==> src/rtl/fetch_sequencer_if.sv <==
// Fetch sequencer bus: control inputs, instruction-memory port and decode-side outputs.
// master = environment (core/memory side), slave = the sequencer.
interface fetch_sequencer_if;
  logic        start;
  logic        stall;
  logic        branch_taken;
  logic [31:0] branch_target;
  logic [31:0] imem_addr;
  logic [31:0] imem_instr;
  logic [31:0] instr_out;
  logic [31:0] instr_pc;
  logic        instr_valid;
  logic        halted;
  logic [1:0]  err;
  logic [15:0] fetch_count;

  modport master (
    output start, stall, branch_taken, branch_target, imem_instr,
    input  imem_addr, instr_out, instr_pc, instr_valid, halted, err, fetch_count
  );

  modport slave (
    input  start, stall, branch_taken, branch_target, imem_instr,
    output imem_addr, instr_out, instr_pc, instr_valid, halted, err, fetch_count
  );
endinterface

==> src/rtl/fetch_sequencer.sv <==
// PC owner and fetch register for the single-cycle core's combinational instruction memory.
// Define FETCH_COUNT_EN to build the saturating delivered-instruction counter on fetch_count.
module fetch_sequencer #(
  parameter logic [31:0] RESET_PC  = 32'h0000_0000,
  parameter int unsigned MEM_BYTES = 128,
  parameter logic [31:0] SENTINEL  = 32'hFFFF_FFFF
) (
  input  logic               clk,
  input  logic               rst,
  fetch_sequencer_if.slave   fs
);

  typedef enum logic [1:0] {S_IDLE, S_RUN, S_HALT} state_e;

  localparam logic [31:0] LAST_PC = 32'(MEM_BYTES - 4);

  state_e      state_q, state_d;
  logic [31:0] pc_q, pc_d;
  logic [31:0] instr_q, instr_d;
  logic [31:0] ipc_q, ipc_d;
  logic        vld_q, vld_d;
  logic        end_q, end_d;
  logic [1:0]  err_q, err_d;
  logic [32:0] pc_inc;
  logic [15:0] count_w;

  assign pc_inc = {1'b0, pc_q} + 33'd4;

  always_ff @(posedge clk or posedge rst) begin
    if (rst) begin
      state_q <= S_IDLE;
      pc_q    <= RESET_PC;
      instr_q <= '0;
      ipc_q   <= '0;
      vld_q   <= 1'b0;
      end_q   <= 1'b0;
      err_q   <= 2'd0;
    end else begin
      state_q <= state_d;
      pc_q    <= pc_d;
      instr_q <= instr_d;
      ipc_q   <= ipc_d;
      vld_q   <= vld_d;
      end_q   <= end_d;
      err_q   <= err_d;
    end
  end

  // end_q marks that the last word in memory was delivered; the next
  // unstalled, unredirected cycle would fetch past the end and halts instead.
  always_comb begin
    state_d = state_q;
    pc_d    = pc_q;
    instr_d = instr_q;
    ipc_d   = ipc_q;
    vld_d   = vld_q;
    end_d   = end_q;
    err_d   = err_q;
    case (state_q)
      S_IDLE, S_HALT: begin
        vld_d = 1'b0;
        if (fs.start) begin
          state_d = S_RUN;
          pc_d    = RESET_PC;
          err_d   = 2'd0;
          end_d   = 1'b0;
        end
      end
      S_RUN: begin
        if (!fs.stall) begin
          vld_d = 1'b0;
          if (fs.branch_taken && (fs.branch_target[1:0] != 2'b00)) begin
            state_d = S_HALT;
            err_d   = 2'd1;
          end else if (fs.branch_taken && (fs.branch_target > LAST_PC)) begin
            state_d = S_HALT;
            err_d   = 2'd2;
          end else if (fs.branch_taken) begin
            pc_d  = fs.branch_target;
            end_d = 1'b0;
          end else if (end_q) begin
            state_d = S_HALT;
            err_d   = 2'd2;
          end else if (fs.imem_instr == SENTINEL) begin
            state_d = S_HALT;
            err_d   = 2'd0;
          end else begin
            instr_d = fs.imem_instr;
            ipc_d   = pc_q;
            vld_d   = 1'b1;
            if (pc_inc > {1'b0, LAST_PC}) end_d = 1'b1;
            else                          pc_d  = pc_inc[31:0];
          end
        end
      end
      default: state_d = S_IDLE;
    endcase
  end

`ifdef FETCH_COUNT_EN
  logic [15:0] cnt_q;
  logic        deliver;

  function automatic logic [15:0] sat_inc(input logic [15:0] v);
    return (v == 16'hFFFF) ? v : v + 16'd1;
  endfunction

  // vld_d rises only on a genuine delivery, so it doubles as the count enable.
  assign deliver = (state_q == S_RUN) && !fs.stall && vld_d;

  always_ff @(posedge clk or posedge rst) begin
    if (rst)          cnt_q <= '0;
    else if (deliver) cnt_q <= sat_inc(cnt_q);
  end

  assign count_w = cnt_q;
`else
  assign count_w = '0;
`endif

  always_comb begin
    fs.imem_addr   = pc_q;
    fs.instr_out   = instr_q;
    fs.instr_pc    = ipc_q;
    fs.instr_valid = vld_q;
    fs.halted      = (state_q == S_HALT);
    fs.err         = err_q;
    fs.fetch_count = count_w;
  end

endmodule

==> src/flat_wrapper.sv <==
// flat-port wrapper written by rule: the top's interface ports become plain ports
module fetch_sequencer_flat 
#(
  parameter logic [31:0] RESET_PC  = 32'h0000_0000,
  parameter int unsigned MEM_BYTES = 128,
  parameter logic [31:0] SENTINEL  = 32'hFFFF_FFFF
)
  (clk, rst, fs_start, fs_stall, fs_branch_taken, fs_branch_target, fs_imem_instr, fs_imem_addr, fs_instr_out, fs_instr_pc, fs_instr_valid, fs_halted, fs_err, fs_fetch_count);
  fetch_sequencer_if fs_i ();
  input  logic clk;
  input  logic rst;
  input wire logic [$bits(fs_i.start)-1:0] fs_start;
  input wire logic [$bits(fs_i.stall)-1:0] fs_stall;
  input wire logic [$bits(fs_i.branch_taken)-1:0] fs_branch_taken;
  input wire logic [$bits(fs_i.branch_target)-1:0] fs_branch_target;
  input wire logic [$bits(fs_i.imem_instr)-1:0] fs_imem_instr;
  output wire logic [$bits(fs_i.imem_addr)-1:0] fs_imem_addr;
  output wire logic [$bits(fs_i.instr_out)-1:0] fs_instr_out;
  output wire logic [$bits(fs_i.instr_pc)-1:0] fs_instr_pc;
  output wire logic [$bits(fs_i.instr_valid)-1:0] fs_instr_valid;
  output wire logic [$bits(fs_i.halted)-1:0] fs_halted;
  output wire logic [$bits(fs_i.err)-1:0] fs_err;
  output wire logic [$bits(fs_i.fetch_count)-1:0] fs_fetch_count;
  assign fs_i.start = fs_start;
  assign fs_i.stall = fs_stall;
  assign fs_i.branch_taken = fs_branch_taken;
  assign fs_i.branch_target = fs_branch_target;
  assign fs_i.imem_instr = fs_imem_instr;
  assign fs_imem_addr = fs_i.imem_addr;
  assign fs_instr_out = fs_i.instr_out;
  assign fs_instr_pc = fs_i.instr_pc;
  assign fs_instr_valid = fs_i.instr_valid;
  assign fs_halted = fs_i.halted;
  assign fs_err = fs_i.err;
  assign fs_fetch_count = fs_i.fetch_count;
  fetch_sequencer #(.RESET_PC(RESET_PC), .MEM_BYTES(MEM_BYTES), .SENTINEL(SENTINEL)) u_core (.clk(clk), .rst(rst), .fs(fs_i));
endmodule
==> config.mk <==
export PLATFORM = asap7
export DESIGN_NAME = fetch_sequencer_flat
export DESIGN_NICKNAME = d
export VERILOG_FILES = /design/src/rtl/fetch_sequencer_if.sv /design/src/rtl/fetch_sequencer.sv /design/src/flat_wrapper.sv
export SDC_FILE = /design/constraint.sdc
export NUM_CORES = 1
export LEC_CHECK = 0
export ABC_CLOCK_PERIOD_IN_PS = 1002
export BUFFER_PORTS_ARGS = -buffer_cell BUFx2_ASAP7_75t_R
export CORE_MARGIN = 1.5
export CORE_UTILIZATION = 55
export CORNER = TC
export CTS_CLUSTER_SIZE = 12
export DETAILED_ROUTE_END_ITERATION = 16
export GPL_ROUTABILITY_DRIVEN = 0
export GPL_TIMING_DRIVEN = 0
export PLACE_DENSITY = 0.95
export SYNTH_ARGS = -nofsm -noshare
export SYNTH_HDL_FRONTEND = slang
export SYNTH_SLANG_ARGS = --single-unit
==> constraint.sdc <==
# times in ps, capacitances in fF
create_clock -name clk -period 1002 [get_ports clk]
set_clock_uncertainty 20 [all_clocks]
set_input_delay 200.4 -clock clk [delete_from_list [all_inputs] [get_ports clk]]
set_output_delay 200.4 -clock clk [all_outputs]
set_load 5 [all_outputs]
==> results.py <==
metrics = {
    "sta": {
        "period_minus_slack_ps": 478,
        "final_max_slew_viol_count": 0,
        "finalCritPeriodShare": 0.477,
        "finalSetupViolCount": 0,
        "maxSlewHeadroom": 0.660,
        "hold_violations": 0,
        "fin_tns_setup_ps": 0,
        "setup_ws_ps": 524,
        "tightest_slew_ps": 109,
        "max_freq_ghz": 2.09,
        "rsz0062_at_grt": "false",
    },
    "floorplanning": {
        "row_count": 43,
        "die_x_um": 14.7,
        "core_um2": 136,
        "dieArea_um2": 217,
        "die_y_um": 14.7,
        "initial_core_util": 0.557,
        "ios": 185,
    },
    "clock_tree": {
        "cts_tree": "done",
        "htreeDepth": 3,
        "clock_latency_ps": 66,
        "path_clk_slew_ps": 28,
        "postCtsSetupRepairBufs": 0,
        "numCtsBuffers": 9,
        "cts.sinks": 102,
        "root_buffer": "BUFx4",
        "post_cts_resized": 0,
        "clk_path_buf_depth": 2,
        "cts_hold_buffers": 0,
    },
    "pwr": {
        "p_comb_frac": 0.555,
        "switchingPower_w": 0.000243,
        "ir_drop_mv": 2.68,
        "power_frac_clock": 0.127,
        "swShare": 0.415,
        "internal_power_w": 0.000342,
        "power_frac_seq": 0.318,
        "p_leak_nw": 69.7,
        "p_per_area_nw_per_um2": 5930,
    },
    "placed_design": {
        "placed_area_um2": 96.5,
        "place_ws_ps": 486,
        "port_buffers": 168,
        "place_inst": 917,
        "hpwl_um": 1480,
    },
    "synth": {
        "async_reset_ff_frac": 1.00,
        "synth_flop_cell": "DFFASRHQNx1",
        "seq_area_frac_synth": 0.510,
        "ys_warn_count": 1,
        "synth-seq-cells": 102,
        "synth.distinct_cells": 34,
        "synth_area_per_cell_um2": 0.139,
        "synth_area_um2": 75.8,
        "postSynthCellCount": 545,
    },
    "route": {
        "first_pass_iters": 4,
        "via_per_inst": 6.52,
        "wl_per_cell_um": 1.97,
        "wl_um": 1840,
        "drc_errors": 0,
        "vias": 6086,
        "first_iter_violations": 117,
        "ant_nets": 0,
    },
    "hold_path": {
        "worstHoldPathCells": 1,
        "hold_path.class": "flop to flop",
    },
    "global_routing": {
        "grt_pass1_vias": 5747,
        "grt_pass1_wl_um": 2860,
        "overflow": 0,
        "grt.total_usage": 0.103,
        "grt_max_degree": 46,
    },
    "finish": {
        "multiInputGateArea_um2": 29.1,
        "final_util": 0.724,
        "seqCellArea_um2": 38.7,
        "layout.nets": 911,
        "fin_cells": 933,
        "stdcell_area_um2": 98.5,
        "syn2layout_area_growth_pct": 29.8,
        "n_antenna_cell": 0,
        "fill_cells": 736,
        "layout-drive-gt1-share": 0.380,
    },
    "status": {
        "status": "finished clean",
    },
    "critical_path": {
        "start_kind": "flop",
        "cp_max_fo": 10,
        "worstRegToRegCells": 10,
        "crit_arrival_ps": 506,
        "path_class": "flop to flop",
        "cp-end-kind": "flop",
        "required_ps": 1030,
    },
    "run": {
        "max_cap_viol_count": 0,
    },
}
worst paths after layout:
| path | from | to | slack [ps] |
|---|---|---|---|
| max | u_core.fs.imem_addr[3]$_DFFE_PP0P_ | u_core.fs.imem_addr[2]$_DFFE_PP0P_ | 524 |
| min | u_core.fs.imem_addr[30]$_DFFE_PP0P_ | u_core.fs.imem_addr[30]$_DFFE_PP0P_ | 39 |
| max reg2reg | u_core.fs.imem_addr[3]$_DFFE_PP0P_ | u_core.fs.imem_addr[2]$_DFFE_PP0P_ | 524 |
| min reg2reg | u_core.fs.imem_addr[30]$_DFFE_PP0P_ | u_core.fs.imem_addr[30]$_DFFE_PP0P_ | 39 |
| max in group asynchronous | rst | u_core.fs.instr_out[6]$_DFFE_PP0P_ | 741 |
| min in group asynchronous | rst | u_core.fs.instr_out[10]$_DFFE_PP0P_ | 129 |
cells in the mapped netlist (2+ instances only):
library cell  count  share of area
NAND2x1          12          0.014
NOR3x1            2         0.0042
AO21x1           69          0.080
AOI21x1           6         0.0092
BUFx2            37          0.036
OR3x2             2         0.0027
AO22x1            2         0.0035
OR2x2             6         0.0069
OA21x2           68          0.092
OAI21x1           8          0.012
AND3x1            5         0.0058
AND2x2            2         0.0023
INVx1           106          0.061
AND4x1           10          0.013
OR5x1             4         0.0062
AO32x1            4         0.0062
AO221x1           3         0.0058
DFFASRHQNx1     102           0.51
OR3x1            18          0.021
XNOR2x2           6          0.013
OR4x1            21          0.028
NOR2x1           35          0.040
AO21x2            2         0.0027
OA22x2            2         0.0038
BUFx6f            4         0.0077
logic make-up after synthesis:
family,Yosys count,synth area share
compound gates,166,0.219
buf+inv,148,0.106
simple gates,121,0.152
flops,102,0.510
xor+xnor,6,0.0127
other cells,2,0.00115
cells in the final DEF (no fill, tap or decap), types with 2 or more instances in the layout:
| cell | netlist | routed |
|---|---|---|
| AND2x2 | 2 | 2 |
| AND3x1 | 5 | 5 |
| AND4x1 | 10 | 10 |
| AO21x1 | 69 | 69 |
| AO21x2 | 2 | 2 |
| AO221x1 | 3 | 3 |
| AO22x1 | 2 | 2 |
| AO32x1 | 4 | 4 |
| AOI21x1 | 6 | 6 |
| BUFx10 | 0 | 2 |
| BUFx2 | 37 | 206 |
| BUFx4 | 0 | 9 |
| BUFx6f | 4 | 4 |
| BUFx8 | 0 | 3 |
| DFFASRHQNx1 | 102 | 102 |
| INVx1 | 106 | 105 |
| NAND2x1 | 12 | 12 |
| NOR2x1 | 35 | 35 |
| NOR3x1 | 2 | 2 |
| OA21x2 | 68 | 68 |
| OA22x2 | 2 | 2 |
| OAI21x1 | 8 | 8 |
| OR2x2 | 6 | 6 |
| OR3x1 | 18 | 18 |
| OR3x2 | 2 | 2 |
| OR4x1 | 21 | 21 |
| OR5x1 | 4 | 4 |
| TIEHIx1 | 1 | 102 |
| TIELOx1 | 1 | 16 |
| XNOR2x2 | 6 | 6 |
layout make-up:
class                      instances  share of cell area
tap                               86              0.0255
tie                              118              0.0524
buffer                            42              0.0342
clock buffer                      15              0.0195
clock inverter                     1            0.000888
sequential                       102               0.393
inverter                         106              0.0474
multi-input combinational        293               0.295
timing repair buffer             170               0.132
sequential cells by signal, summed over array words and instances, names as in the netlist:
| register | cells |
|---|---|
| u_core.fs.err | 2 |
| u_core.state_q | 2 |
| u_core.end_q | 1 |
| u_core.fs.instr_valid | 1 |
| u_core.fs.instr_out | 32 |
| u_core.fs.instr_pc | 32 |
| u_core.fs.imem_addr | 32 |
power by group through the flow:
stage / logic (W) / registers [W] / clock network (W)
floorplan: 0.000249 / 0.000188 / 0
global placement: 0.000320 / 0.000189 / 0
detailed placement: 0.000325 / 0.000190 / 0
CTS: 0.000326 / 0.000186 / 0.0000745
global route: 0.000338 / 0.000188 / 0.0000782
finish: 0.000325 / 0.000186 / 0.0000740
through the flow:
step	hold slack, ps	total power, W
finish	39.0	0.000584
CTS	38.7	0.000586
detailed placement	39.2	0.000514
floorplan	36.1	0.000437
global placement	38.0	0.000509
global route	41.5	0.000604
per-layer routing:
| metal | vias to the layer above | GRT usage | routed length [um] |
|---|---|---|---|
| M7 | - | 0 | 0 |
| M6 | 0 | 0 | 0 |
| M5 | 0 | 0.0395 | 108 |
| M4 | 112 | 0.0319 | 236 |
| M3 | 516 | 0.211 | 900 |
| M2 | 3204 | 0.225 | 595 |
| M1 | 2254 | - | - |
critical path, stage by stage, from the launching register on:
cell and delay (ps):
DFFASRHQNx1 82, OR4x1 48, BUFx6f 24, OR3x2 46, OR3x1 42, XNOR2x2 30
OR5x1 57, OA31x2 36, NOR2x2 19, BUFx6f 27, OA21x2 24
Power figures use the tool's default switching activity.
